==> src/rtl/drw_wrt_ctrl_if.sv <==
// rtl/drw_wrt_ctrl_if.sv - write-channel bundle between drw_wrt_ctrl and the AXI fabric / write-FIFO wrapper
//
// Purpose: groups the AW/W/B write channels plus the write-FIFO wrapper
// handshake so the controller and its peers connect through one port.
// Signals:
//   AWADDR/AWLEN/AWVALID/AWREADY  write-address channel
//   WVALID/WREADY/WLAST           write-data channel (data path lives in the wrapper)
//   BVALID/BRESP/BREADY           write-response channel
//   WVALID_I/WREADY_O             beat handshake with the write-FIFO wrapper
//   ADDR_VALID/WRT_FIN            wrapper enable and final-beat-of-job flag
// Modports: master = controller side, slave = fabric/wrapper side.
interface drw_wrt_ctrl_if;
  logic [31:0] AWADDR;
  logic [7:0]  AWLEN;
  logic        AWVALID;
  logic        AWREADY;
  logic        WVALID;
  logic        WREADY;
  logic        WLAST;
  logic        BVALID;
  logic [1:0]  BRESP;
  logic        BREADY;
  logic        WVALID_I;
  logic        WREADY_O;
  logic        ADDR_VALID;
  logic        WRT_FIN;

  modport master (
    output AWADDR, AWLEN, AWVALID, WVALID, WLAST, BREADY, WREADY_O, ADDR_VALID, WRT_FIN,
    input  AWREADY, WREADY, BVALID, BRESP, WVALID_I
  );

  modport slave (
    input  AWADDR, AWLEN, AWVALID, WVALID, WLAST, BREADY, WREADY_O, ADDR_VALID, WRT_FIN,
    output AWREADY, WREADY, BVALID, BRESP, WVALID_I
  );
endinterface

==> src/rtl/drw_wrt_ctrl.sv <==
// rtl/drw_wrt_ctrl.sv - 2D write-burst controller: splits a HSIZE x VSIZE job into AXI write bursts
//
// Purpose: walks VSIZE lines of HSIZE 32-bit words starting at DST_ADDR with
// a pitch of STRIDE bytes, issuing bursts of at most 16 beats per line, one
// outstanding burst at a time (ADDR -> DATA -> RESP).
// Ports:
//   ACLK, ARST            clock, asynchronous active-high reset
//   RST                   synchronous soft reset
//   START                 job request pulse (honoured in IDLE only)
//   DST_ADDR/STRIDE       job base byte address and line pitch (64-byte aligned)
//   HSIZE/VSIZE           words per line, lines per job
//   BUSY/DONE/ERR         job status; ERR is sticky until the next START
//   axi                   write channels and write-FIFO wrapper handshake
module drw_wrt_ctrl (
  input  logic           ACLK,
  input  logic           ARST,
  input  logic           RST,
  input  logic           START,
  input  logic [31:0]    DST_ADDR,
  input  logic [12:0]    STRIDE,
  input  logic [10:0]    HSIZE,
  input  logic [10:0]    VSIZE,
  output logic           BUSY,
  output logic           DONE,
  output logic           ERR,
  drw_wrt_ctrl_if.master axi
);

  typedef enum logic [2:0] {
    S_IDLE,
    S_ADDR,
    S_DATA,
    S_RESP,
    S_FIN
  } state_t;

  state_t      r_state;
  state_t      w_next;

  logic [31:0] r_line_addr;
  logic [31:0] r_burst_addr;
  logic [12:0] r_stride;
  logic [10:0] r_hsize;
  logic [10:0] r_words_rem;   // words left in the current line, including the current burst
  logic [10:0] r_lines_rem;   // lines left in the job, including the current line
  logic [7:0]  r_beat_cnt;
  logic        r_err;
  logic        r_addr_valid;

  logic [10:0] w_burst_words;
  logic [7:0]  w_awlen;
  logic        w_w_hs;
  logic        w_wlast;
  logic        w_line_done;
  logic        w_last_line;
  logic        w_job_nonempty;
  logic [31:0] w_next_line_addr;

  logic        w_busy;
  logic        w_done;
  logic        w_awvalid;
  logic        w_wvalid;
  logic        w_wready_o;
  logic        w_bready;
  logic        w_wrt_fin;

  assign w_burst_words    = (r_words_rem > 11'd16) ? 11'd16 : r_words_rem;
  // Remaining-words is 0 outside a job, which keeps AWLEN at 0 rather than wrapping to 255.
  assign w_awlen          = (w_burst_words == 11'd0) ? 8'd0 : 8'(w_burst_words - 11'd1);
  assign w_w_hs           = (r_state == S_DATA) && axi.WVALID_I && axi.WREADY;
  assign w_wlast          = (r_state == S_DATA) && (r_beat_cnt == w_awlen);
  assign w_line_done      = (r_words_rem <= w_burst_words);
  assign w_last_line      = (r_lines_rem <= 11'd1);
  assign w_job_nonempty   = (HSIZE != 11'd0) && (VSIZE != 11'd0);
  assign w_next_line_addr = r_line_addr + {19'b0, r_stride};

  always_comb begin
    w_next     = r_state;
    w_busy     = (r_state != S_IDLE);
    w_done     = 1'b0;
    w_awvalid  = 1'b0;
    w_bready   = 1'b0;
    // Soft reset gates the wrapper handshake for the whole reset cycle, not just after the edge.
    w_wvalid   = 1'b0;
    w_wready_o = 1'b0;
    w_wrt_fin  = 1'b0;
    case (r_state)
      S_IDLE: begin
        if (START) w_next = w_job_nonempty ? S_ADDR : S_FIN;
      end
      S_ADDR: begin
        w_awvalid = 1'b1;
        if (axi.AWREADY) w_next = S_DATA;
      end
      S_DATA: begin
        w_wvalid   = axi.WVALID_I && !RST;
        w_wready_o = axi.WREADY && !RST;
        w_wrt_fin  = w_wlast && w_line_done && w_last_line;
        if (w_w_hs && w_wlast) w_next = S_RESP;
      end
      S_RESP: begin
        w_bready = 1'b1;
        if (axi.BVALID) w_next = (w_line_done && w_last_line) ? S_FIN : S_ADDR;
      end
      S_FIN: begin
        w_done = 1'b1;
        w_next = S_IDLE;
      end
      default: w_next = S_IDLE;
    endcase
  end

  always_ff @(posedge ACLK or posedge ARST) begin
    if (ARST) begin
      r_state      <= S_IDLE;
      r_line_addr  <= 32'd0;
      r_burst_addr <= 32'd0;
      r_stride     <= 13'd0;
      r_hsize      <= 11'd0;
      r_words_rem  <= 11'd0;
      r_lines_rem  <= 11'd0;
      r_beat_cnt   <= 8'd0;
      r_err        <= 1'b0;
      r_addr_valid <= 1'b0;
    end else if (RST) begin
      r_state      <= S_IDLE;
      r_line_addr  <= 32'd0;
      r_burst_addr <= 32'd0;
      r_stride     <= 13'd0;
      r_hsize      <= 11'd0;
      r_words_rem  <= 11'd0;
      r_lines_rem  <= 11'd0;
      r_beat_cnt   <= 8'd0;
      r_err        <= 1'b0;
      r_addr_valid <= 1'b0;
    end else begin
      r_state <= w_next;
      case (r_state)
        S_IDLE: begin
          if (START) begin
            r_line_addr  <= DST_ADDR;
            r_burst_addr <= DST_ADDR;
            r_stride     <= STRIDE;
            r_hsize      <= HSIZE;
            r_beat_cnt   <= 8'd0;
            r_err        <= 1'b0;
            // An empty job goes straight to FIN with the counters left at zero.
            if (w_job_nonempty) begin
              r_words_rem <= HSIZE;
              r_lines_rem <= VSIZE;
            end
          end
        end
        S_ADDR: begin
          if (axi.AWREADY) r_addr_valid <= 1'b1;
        end
        S_DATA: begin
          if (w_w_hs) r_beat_cnt <= w_wlast ? 8'd0 : r_beat_cnt + 8'd1;
        end
        S_RESP: begin
          if (axi.BVALID) begin
            if (axi.BRESP != 2'b00) r_err <= 1'b1;
            if (!w_line_done) begin
              r_words_rem  <= r_words_rem - w_burst_words;
              r_burst_addr <= r_burst_addr + {19'b0, w_burst_words, 2'b00};
            end else if (!w_last_line) begin
              r_lines_rem  <= r_lines_rem - 11'd1;
              r_line_addr  <= w_next_line_addr;
              r_burst_addr <= w_next_line_addr;
              r_words_rem  <= r_hsize;
            end else begin
              // Dropping here makes ADDR_VALID low for the whole FIN cycle.
              r_words_rem  <= 11'd0;
              r_lines_rem  <= 11'd0;
              r_addr_valid <= 1'b0;
            end
          end
        end
        S_FIN: begin
          r_addr_valid <= 1'b0;
        end
        default: ;
      endcase
    end
  end

  assign BUSY           = w_busy;
  assign DONE           = w_done;
  assign ERR            = r_err;
  assign axi.AWADDR     = r_burst_addr;
  assign axi.AWLEN      = w_awlen;
  assign axi.AWVALID    = w_awvalid;
  assign axi.WVALID     = w_wvalid;
  assign axi.WREADY_O   = w_wready_o;
  assign axi.WLAST      = w_wlast;
  assign axi.BREADY     = w_bready;
  assign axi.ADDR_VALID = r_addr_valid;
  assign axi.WRT_FIN    = w_wrt_fin;

endmodule
==> src/flat_wrapper.sv <==
// flat-port wrapper written by rule: the top's interface ports become plain ports
module drw_wrt_ctrl_flat 
  (ACLK, ARST, RST, START, DST_ADDR, STRIDE, HSIZE, VSIZE, BUSY, DONE, ERR, axi_AWADDR, axi_AWLEN, axi_AWVALID, axi_WVALID, axi_WLAST, axi_BREADY, axi_WREADY_O, axi_ADDR_VALID, axi_WRT_FIN, axi_AWREADY, axi_WREADY, axi_BVALID, axi_BRESP, axi_WVALID_I);
  drw_wrt_ctrl_if axi_i ();
  input  logic ACLK;
  input  logic ARST;
  input  logic RST;
  input  logic START;
  input  logic [31:0] DST_ADDR;
  input  logic [12:0] STRIDE;
  input  logic [10:0] HSIZE;
  input  logic [10:0] VSIZE;
  output logic BUSY;
  output logic DONE;
  output logic ERR;
  output wire logic [$bits(axi_i.AWADDR)-1:0] axi_AWADDR;
  output wire logic [$bits(axi_i.AWLEN)-1:0] axi_AWLEN;
  output wire logic [$bits(axi_i.AWVALID)-1:0] axi_AWVALID;
  output wire logic [$bits(axi_i.WVALID)-1:0] axi_WVALID;
  output wire logic [$bits(axi_i.WLAST)-1:0] axi_WLAST;
  output wire logic [$bits(axi_i.BREADY)-1:0] axi_BREADY;
  output wire logic [$bits(axi_i.WREADY_O)-1:0] axi_WREADY_O;
  output wire logic [$bits(axi_i.ADDR_VALID)-1:0] axi_ADDR_VALID;
  output wire logic [$bits(axi_i.WRT_FIN)-1:0] axi_WRT_FIN;
  input wire logic [$bits(axi_i.AWREADY)-1:0] axi_AWREADY;
  input wire logic [$bits(axi_i.WREADY)-1:0] axi_WREADY;
  input wire logic [$bits(axi_i.BVALID)-1:0] axi_BVALID;
  input wire logic [$bits(axi_i.BRESP)-1:0] axi_BRESP;
  input wire logic [$bits(axi_i.WVALID_I)-1:0] axi_WVALID_I;
  assign axi_AWADDR = axi_i.AWADDR;
  assign axi_AWLEN = axi_i.AWLEN;
  assign axi_AWVALID = axi_i.AWVALID;
  assign axi_WVALID = axi_i.WVALID;
  assign axi_WLAST = axi_i.WLAST;
  assign axi_BREADY = axi_i.BREADY;
  assign axi_WREADY_O = axi_i.WREADY_O;
  assign axi_ADDR_VALID = axi_i.ADDR_VALID;
  assign axi_WRT_FIN = axi_i.WRT_FIN;
  assign axi_i.AWREADY = axi_AWREADY;
  assign axi_i.WREADY = axi_WREADY;
  assign axi_i.BVALID = axi_BVALID;
  assign axi_i.BRESP = axi_BRESP;
  assign axi_i.WVALID_I = axi_WVALID_I;
  drw_wrt_ctrl u_core (.ACLK(ACLK), .ARST(ARST), .RST(RST), .START(START), .DST_ADDR(DST_ADDR), .STRIDE(STRIDE), .HSIZE(HSIZE), .VSIZE(VSIZE), .BUSY(BUSY), .DONE(DONE), .ERR(ERR), .axi(axi_i));
endmodule
==> config.mk <==
export PLATFORM = ihp-sg13g2
export DESIGN_NAME = drw_wrt_ctrl_flat
export DESIGN_NICKNAME = d
export VERILOG_FILES = /design/src/rtl/drw_wrt_ctrl_if.sv /design/src/rtl/drw_wrt_ctrl.sv /design/src/flat_wrapper.sv
export SDC_FILE = /design/constraint.sdc
export NUM_CORES = 1
export LEC_CHECK = 0
export ABC_AREA = 1
export BUFFER_PORTS_ARGS = -buffer_cell sg13g2_buf_2
export CAP_MARGIN = 10
export CORE_AREA = 24 24 210 213
export DETAILED_ROUTE_END_ITERATION = 8
export DIE_AREA = 0 0 234 237
export HOLD_SLACK_MARGIN = 0.08
export PLACE_DENSITY = 0.6
export SYNTH_ARGS = -nofsm -noshare
export SYNTH_HDL_FRONTEND = slang
export SYNTH_SLANG_ARGS = --single-unit
==> constraint.sdc <==
create_clock -name ACLK -period 7.9 [get_ports ACLK]
set_clock_uncertainty 0.15 [all_clocks]
set_input_delay 0 -clock ACLK [delete_from_list [all_inputs] [get_ports ACLK]]
set_output_delay 0 -clock ACLK [all_outputs]
set_load 0.01 [all_outputs]
==> flow_metrics.tcl, run 1 <==
set metrics [dict create \
    outcome "complete, but fails checks" \
    violations "fanout limit" \
    netlist.area_leader.share_pct 44.3 \
    p_leak_nw 1110 \
    ys_ff_latch 123 \
    drv_cap 0 \
    setup_viol 0 \
    antenna_found_initial 0 \
    wl_per_cell_um 26.4 \
    taps 0 \
    synth_top_area_cell "dfrbpq_1" \
    min-delay-start "VSIZE[4]" \
    initial_core_util_pct 39.6 \
    cts_buffers 49 \
    min_period_over_period_pct 44.1 \
    ctsHoldBuffers 137 \
    seq_power_share_pct 43.7 \
    crit_type "reg -> reg" \
    dp_hpwl_um 27200 \
    ant_nets 0 \
    grt_max_degree 17 \
    clockBufferDepth 3 \
    cp.required_ps 8000 \
    yosys-top-cells-area "dfrbpq_1 (44%), nand2_1 (9.9%), inv_1 (6.2%)" \
    grt_use_total_pct 8.79 \
    globalplace.congestion 0.550 \
    clock.fmax_mhz 287 \
    tightestPinTransition_ps 634 \
    syn_area_mm2 0.0136 \
    rsz0062_at_grt "false" \
    dieWidth_um 234 \
    metal2_length_um 19300 \
    p_int_mw 1.99 \
    powerDensity_mw_per_mm2 147 \
    syn_area_per_cell_um2 13.1 \
    r2r_start "u_core.r_words_rem[6]$_DFFE_PP0P_" \
    critPathLaunchType "register" \
    p_switching_mw 0.760 \
    die_area_mm2 0.0555 \
    grt_pass1_vias 8240 \
    ir_worst_vdd_v 0.00536 \
    path_max_fanout 7 \
    drtPass1Iterations 5 \
    clkLatencyLatePin_ps 370 \
    core_mm2 0.0344 \
    drc 0 \
    avgViaCountPerCell 5.84 \
    post-route-min-period_ps 3480 \
    p_sw_share_pct 27.6 \
    cts_sinks 123 \
    syn_to_final_growth_pct 37.3 \
    ios 127 \
    overflow 0 \
    arrival_ps 3580 \
    slew_viol_final 0 \
    cts_max_level 5 \
    grt_first_pass_wirelength_um 56300 \
    pwr-share-clk_pct 30.8 \
    synth_cell_types 29 \
    wl_um 36400 \
    cts_resized 0 \
    postCtsSetupBuffers 0 \
    final_common_cell "nand2_1" \
    startpoint "u_core.r_words_rem[6]$_DFFE_PP0P_" \
    vias 8056 \
    port_buffers 122 \
    endpoint_kind "register" \
    finalSetupTns_ps 0 \
    nets 1454 \
    dp_cells 1189 \
    die_h_um 237 \
    cts_tree "done" \
    layout.cells.non_filler 1380 \
    hold_viol_final 0 \
    hold_path_class "in -> reg" \
    synthesis.instances 1038 \
    synth_warnings 1 \
    initialDrtViolationCount 372 \
    antennaDiodeCount 0 \
    yosysSeqAreaShare_pct 44.3 \
    metal3_wirelength_um 15900 \
    mostFrequentLayoutCells "nand2_1 (185), inv_1 (159), dlygate4sd3_1 (137), dfrbpq_1 (123), buf_2 (122)" \
    cts_root_buffer "buf_8" \
    wl_metal4_um 1200 \
    drive_above_1_share_pct 13.2 \
    std_cell_rows 49 \
    p_comb_share_pct 25.5 \
    clk_pin_slew_worst_paths_ps 20 \
    slew_headroom_pct 74.7 \
    drv_fanout 1 \
]
cell families (layout without fill, tap and decap cells):
kind of cell	Yosys count	in the layout	share of synthesized area, %
AOI/OAI and AO/OA	233	233	16.8
other	1	4	0.0533
buffers and inverters	199	538	8.67
DFF	123	123	44.3
and+or+nand+nor	454	454	27.2
xor gates and xnor gates	28	28	2.99
critical path, stage by stage, from the launching register on:
cell and delay [ps]:
dfrbpq_1 190, inv_4 40, nand3b_1 140, nor2_2 170, nand2_2 110, buf_1 190
nor2_2 100, nand2_1 60, nand2_1 60, nand3_1 130, nand2_2 70, nand4_1 240
nor3_2 220, nand4_1 290, nor3_2 230, nand3_1 250, nor3_2 280, nand2b_1 140
nand2_1 50, nand2_1 60, a21oi_1 90, nand2_1 80, nand2_1 40
flip-flops by register name, indices dropped and copies added (netlist names):
signal / flops
u_core.axi.AWADDR: 32
u_core.r_line_addr: 32
u_core.r_lines_rem: 11
u_core.r_hsize: 11
u_core.r_state: 3
u_core.r_words_rem: 11
u_core.ERR: 1
u_core.r_stride: 13
u_core.axi.ADDR_VALID: 1
u_core.r_beat_cnt: 8
layer usage:
metal | vias up | global-route usage [%] | part of all wire (%)
Metal4 | 0 | 0.447 | 3.3
Metal1 | 4194 | - | -
Metal5 | - | 0 | 0
Metal3 | 172 | 13.6 | 44
Metal2 | 3690 | 22.1 | 53
final cells by class:
type / count / area, um^2
fill: 1995 / 15700
multi-input combinational: 715 / 6400
sequential: 123 / 6030
timing repair buffer: 327 / 3840
clock buffer: 49 / 1500
inverter: 157 / 867
tie: 4 / 29.0
clock inverter: 5 / 27.2
power by group through the flow:
stage	clock network (mW)	logic, mW	registers [mW]
finish	0.850	0.702	1.20
global placement	0	0.631	1.21
global route	0.889	0.785	1.22
detailed placement	0	0.632	1.21
CTS	0.854	0.698	1.20
floorplan	0	0.411	1.20
synthesized netlist by cell type (all sizes together):
| cell type | number |
|---|---|
| nand2 | 188 |
| inv | 157 |
| dfrbpq | 123 |
| nor2 | 110 |
| o21ai | 91 |
| a21oi | 77 |
| nand3 | 47 |
| a22oi | 43 |
| buf | 42 |
| nor3 | 32 |
| nor2b | 25 |
| xnor2 | 20 |
| a221oi | 12 |
| nand2b | 12 |
| nor4 | 12 |
| nand4 | 11 |
| a21o | 10 |
| xor2 | 8 |
| and2 | 7 |
| nand3b | 5 |
| and3 | 4 |
| or3 | 1 |
| tielo | 1 |
stage by stage:
step	worst slack [ps]	power (mW)	area [um^2]	hold WS, ps	util, %
after global routing	4030	2.90	18700	93.0	54.3
final	4420	2.76	18700	104	54.3
after global placement	4590	1.84	14900	17.2	43.4
after detailed placement	4490	1.84	14900	19.8	43.4
after CTS	4470	2.76	18700	85.3	54.3
after floorplan	5310	1.61	13600	-68.5	-
final timing paths:
kind	endpoint	slack, ps	cells past startpoint
worst max-delay path	u_core.axi.AWADDR[29]$_DFFE_PP0P_	4420	22
worst min-delay path	u_core.r_lines_rem[4]$_DFFE_PP0P_	100	4
worst max register to register	u_core.axi.AWADDR[29]$_DFFE_PP0P_	4420	22
worst min register to register	u_core.r_words_rem[7]$_DFFE_PP0P_	150	2
max in group asynchronous	u_core.r_beat_cnt[6]$_DFFE_PP0P_	6180	8
min in group asynchronous	u_core.r_stride[4]$_DFFE_PP0P_	200	3
No activity file was read; power rests on OpenSTA's default activity.
==> run 2: changes to the inputs <==
Settings changed: PLACE_DENSITY 0.6 to 0.63.
Clock period 7.9 ns to 3.2 ns, I/O delays scaled along.
==> flow_metrics.tcl, run 2 (synthesis gave the netlist of run 1 again) <==
set metrics [dict create \
    antennaDiodeCount 0 \
    dr.max_layer_used "Metal5" \
    crit_type "reg -> reg" \
    dieWidth_um 234 \
    final_common_cell "nand2_1" \
    grt_first_pass_wirelength_um 56400 \
    nets 1468 \
    arrival_ps 3030 \
    drtPass1Iterations 4 \
    metal2_length_um 18900 \
    final_area_mm2 0.0189 \
    powerDensity_mw_per_mm2 362 \
    cts_buffers 49 \
    fillers 1930 \
    cts_root_buffer "buf_8" \
    cts_tree "done" \
    hold_viol_final 0 \
    initialDrtViolationCount 507 \
    min-delay-start "axi_WVALID_I" \
    p_leak_nw 1110 \
    place_ws_ps 49.5 \
    ios 127 \
    slew_viol_final 0 \
    drc 0 \
    cts_sinks 123 \
    dp_hpwl_um 26700 \
    syn_to_final_growth_pct 38.8 \
    vias 8182 \
    drive_above_1_share_pct 13.8 \
    port_buffers 122 \
    hold-path-endpoint "axi_WVALID" \
    path_max_fanout 7 \
    drv_fanout 1 \
    std_cell_rows 49 \
    clockBufferDepth 3 \
    pwr-share-clk_pct 30.7 \
    seq_power_share_pct 43.4 \
    tightestPinTransition_ps 776 \
    violations "fanout limit" \
    p_switching_mw 1.88 \
    core_mm2 0.0344 \
    antenna_found_initial 0 \
    r2r_slack_ps 260 \
    setup_viol 0 \
    wl_per_cell_um 26.0 \
    globalplace.congestion 0.533 \
    initial_core_util_pct 39.6 \
    post-route-min-period_ps 2940 \
    slew_headroom_pct 69.0 \
    ir_worst_vdd_v 0.00660 \
    avgViaCountPerCell 5.87 \
    clkLatencyLatePin_ps 370 \
    p_int_mw 4.95 \
    hold_path_class "in -> out" \
    r2r_cells 25 \
    critPathLaunchType "register" \
    die_h_um 237 \
    wl_metal4_um 1310 \
    metal3_wirelength_um 16000 \
    place_area_mm2 0.0150 \
    die_area_mm2 0.0555 \
    endpoint_kind "register" \
    taps 0 \
    clock.fmax_mhz 340 \
    clk_pin_slew_worst_paths_ps 20 \
    r2r_start "u_core.r_words_rem[6]$_DFFE_PP0P_" \
    grt_pass1_vias 8278 \
    grt_max_degree 17 \
    setup_ws_ps 263 \
    grt_use_total_pct 8.75 \
    cts_max_level 5 \
    p_comb_share_pct 25.9 \
    r2r-end "u_core.axi.AWADDR[30]$_DFFE_PP0P_" \
    mostFrequentLayoutCells "nand2_1 (185), inv_1 (159), dlygate4sd3_1 (140), buf_2 (124), dfrbpq_1 (123)" \
    cp.required_ps 3300 \
    overflow 0 \
    rsz0062_at_grt "true" \
    min_period_over_period_pct 91.8 \
    whs_path_depth 4 \
    p_sw_share_pct 27.5 \
    outcome "complete, but fails checks" \
    wl_um 36200 \
    ant_nets 0 \
    drv_cap 0 \
]
[run 2: stage by stage]
stage	cells	hold WS (ps)	TNS, ps	utilization (%)	total power [mW]
after floorplan	1041	-68.5	0	-	3.97
after global placement	1194	18.3	0	43.5	4.51
after detailed placement	1194	20.5	0	43.5	4.54
after CTS	1388	86.3	0	54.6	6.81
after global routing	1394	87.3	-17.1	54.9	7.18
final	1394	114	0	54.9	6.83
[run 2: area by class of cell]
type	count	area [um^2]	area share, %
flip-flops and latches	123	6030	31.9
tie cells	4	29.0	0.154
clock inverters	5	27.2	0.144
multi-input cells	715	6420	34.0
repair buffers	341	4010	21.2
clock buffers	49	1500	7.96
inverters	157	867	4.59
[run 2: worst max-delay path, stage by stage, from the launching register on]
cell	delay (ps)
dfrbpq_1	200
inv_4	40
nand3b_1	150
nor2_2	160
nand2_2	130
buf_8	110
inv_4	40
nand2_1	70
nand2_1	40
nand3_1	110
nand2_2	60
nand4_1	160
nor3_2	190
nand4_1	150
buf_2	120
nor3_2	160
nand3_1	130
buf_4	110
nor3_2	110
buf_8	110
nand3_1	90
nand2_1	60
nand2_1	50
nand2_1	40
nor2b_1	40
nor2_1	50
[run 2: metal layers]
metal | up-vias | global-route usage [%]
Metal5 | - | 0
Metal4 | 3 | 0.0798
Metal3 | 237 | 13.9
Metal2 | 3724 | 21.9
Metal1 | 4218 | -
[run 2: power groups by stage]
| stage | sequential, mW | combinational (mW) | clock (mW) |
|---|---|---|---|
| CTS | 2.96 | 1.74 | 2.10 |
| global placement | 2.97 | 1.54 | 0 |
| global route | 3.01 | 1.98 | 2.19 |
| detailed placement | 2.97 | 1.56 | 0 |
| floorplan | 2.95 | 1.01 | 0 |
| finish | 2.96 | 1.77 | 2.10 |
[run 2: worst max-delay path by stage]
stage / start / to / depth (start not counted)
after floorplan: u_core.r_words_rem[6]$_DFFE_PP0P_ / u_core.axi.AWADDR[31]$_DFFE_PP0P_ / 22
after global placement: u_core.r_words_rem[6]$_DFFE_PP0P_ / u_core.axi.AWADDR[31]$_DFFE_PP0P_ / 21
after detailed placement: u_core.r_words_rem[6]$_DFFE_PP0P_ / u_core.axi.AWADDR[31]$_DFFE_PP0P_ / 21
after CTS: u_core.r_words_rem[6]$_DFFE_PP0P_ / u_core.axi.AWADDR[31]$_DFFE_PP0P_ / 21
after global routing: u_core.r_line_addr[0]$_DFFE_PP0P_ / u_core.axi.AWADDR[31]$_DFFE_PP0P_ / 22
final: u_core.r_words_rem[6]$_DFFE_PP0P_ / u_core.axi.AWADDR[30]$_DFFE_PP0P_ / 25
[run 2: timing repair]
| action | in CTS | in global routing |
|---|---|---|
| gates resized for setup | 0 | 5 |
| hold endpoints to repair | 129 | 0 |
| setup endpoints to repair | 0 | 19 |
| setup buffers | 0 | 6 |
| hold buffers | 140 | 0 |
==> run 3: changes to the inputs <==
Settings changed: PLACE_DENSITY 0.63 to 0.6.
Clock period 3.2 ns to 3.61 ns, I/O delays scaled along.
==> flow_metrics.tcl, run 3 (synthesis gave the netlist of run 1 again) <==
set metrics [dict create \
    cts_max_level 5 \
    finalSetupTns_ps 0 \
    p_comb_share_pct 25.7 \
    cts_tree "done" \
    core_mm2 0.0344 \
    clkLatencyLatePin_ps 370 \
    antenna_found_initial 0 \
    ir_worst_vdd_v 0.00600 \
    violations "fanout limit" \
    r2r_cells 25 \
    port_buffers 122 \
    hold_ws_ps 78.6 \
    min_period_over_period_pct 90.5 \
    cts_root_buffer "buf_8" \
    avgViaCountPerCell 5.77 \
    vias 8079 \
    cp.required_ps 3710 \
    layout.cells.non_filler 1399 \
    rsz0062_at_grt "false" \
    ios 127 \
    slew_headroom_pct 76.9 \
    grt_first_pass_wirelength_um 55200 \
    grt_pass1_vias 8239 \
    tightestPinTransition_ps 578 \
    pwr-share-clk_pct 30.8 \
    initialDrtViolationCount 349 \
    dp_hpwl_um 26800 \
    nets 1473 \
    drive_above_1_share_pct 13.3 \
    die_area_mm2 0.0555 \
    drtPass1Iterations 5 \
    arrival_ps 3370 \
    cts_buffers 49 \
    mostFrequentLayoutCells "nand2_1 (185), inv_1 (159), dlygate4sd3_1 (140), buf_2 (125), dfrbpq_1 (123)" \
    cts_sinks 123 \
    critPathLaunchType "register" \
    drv_fanout 1 \
    wl_per_cell_um 25.4 \
    die_h_um 237 \
    syn_to_final_growth_pct 38.6 \
    power_mw 6.03 \
    slew_viol_final 0 \
    p_int_mw 4.38 \
    p_switching_mw 1.65 \
    drc 0 \
    clock.fmax_mhz 306 \
    globalplace.congestion 0.555 \
    powerDensity_mw_per_mm2 320 \
    endpoint_kind "register" \
    outcome "complete, but fails checks" \
    hold_path_class "in -> out" \
    crit_type "reg -> reg" \
    hold_viol_final 0 \
    clk_pin_slew_worst_paths_ps 20 \
    final_common_cell "nand2_1" \
    seq_power_share_pct 43.6 \
    overflow 0 \
    antennaDiodeCount 0 \
    p_sw_share_pct 27.4 \
    dp_cells 1193 \
    grt_use_total_pct 8.59 \
    post-route-min-period_ps 3270 \
    p_leak_nw 1110 \
    wl_um 35600 \
    drv_cap 0 \
    initial_core_util_pct 39.6 \
    dieWidth_um 234 \
    taps 0 \
    clockBufferDepth 3 \
    fin_util_pct 54.8 \
    ant_nets 0 \
    grt_max_degree 17 \
    setup_viol 0 \
    path_max_fanout 6 \
    std_cell_rows 49 \
    whs_path_depth 4 \
]
## run 3: cell types whose count changed in the layout (fill, tap and decap cells not counted)
cell	before	now
buf_1	74	81
buf_8	35	33
buf_2	124	125
buf_4	1	0
nor2_1	106	107
nor2_2	4	3
nor2b_1	24	25
nor2b_2	1	0
nor3_1	28	29
nor3_2	4	3
nor4_1	11	12
nor4_2	1	0
## run 3: metal layers
metal,wire length (um),track usage [%],vias to the layer above
Metal1,-,-,4238
Metal2,18900,21.1,3706
Metal3,15900,14.0,129
Metal4,706,0.0479,6
Metal5,40,0,-
## run 3: final timing paths
check | to | slack (ps) | start
setup reg to reg | u_core.axi.AWADDR[23]$_DFFE_PP0P_ | 340 | u_core.r_words_rem[6]$_DFFE_PP0P_
hold / removal | axi_WVALID | 80 | axi_WVALID_I
setup / recovery | u_core.axi.AWADDR[23]$_DFFE_PP0P_ | 340 | u_core.r_words_rem[6]$_DFFE_PP0P_
min in group asynchronous | u_core.r_line_addr[4]$_DFFE_PP0P_ | 220 | ARST
max in group asynchronous | u_core.r_lines_rem[1]$_DFFE_PP0P_ | 2120 | ARST
hold reg to reg | u_core.axi.ADDR_VALID$_DFFE_PP0P_ | 140 | u_core.axi.ADDR_VALID$_DFFE_PP0P_
## run 3: per-stage QoR
step | worst slack (ps) | cell area [um^2]
after floorplan | 1020 | 13600
after global placement | 580 | 14900
after detailed placement | 395 | 14900
after CTS | 114 | 18800
after global routing | 74.5 | 18900
final | 342 | 18900
## run 3: area by class of cell
type,instances,area (um^2)
Clock buffer,49,1500
Clock inverter,5,27.2
Fill cell,1934,15500
Inverter,157,867
Multi-Input combinational cell,715,6400
Sequential cell,123,6030
Tie cell,4,29.0
Timing Repair Buffer,346,4010
## run 3: worst max-delay path, cell delays in order, from the launching register on
cell and delay, ps:
dfrbpq_1 200, inv_4 40, nand3b_1 150, nor2_2 170, nand2_2 110, buf_1 130
nor2_2 90, nand2_1 60, nand2_1 60, nand3_1 110, nand2_2 60, nand4_1 90
buf_2 110, nor3_2 140, nand4_1 130, buf_2 120, nor3_2 150, nand3_1 190
buf_1 120, nor2_2 110, nor2_1 60, o21ai_1 50, nand2_1 60, nand2_1 40
a21oi_1 60, dlygate4sd3_1 390
## run 3: repair_timing
action / in CTS / in global routing
hold buffers: 140 / 0
setup endpoints to repair: 0 / 1
resized for setup: 0 / 1
endpoints found under the hold margin: 132 / 0
setup buffers: 0 / 12
## run 3: power by group through the flow
stage          registers, mW  logic, mW  clock network [mW]
3_5_place_dp            2.64       1.38                   0
6_report                2.63       1.55                1.86
3_3_place_gp            2.64       1.37                   0
2_1_floorplan           2.62      0.898                   0
5_1_grt                 2.67       1.73                1.94
4_1_cts                 2.63       1.54                1.86
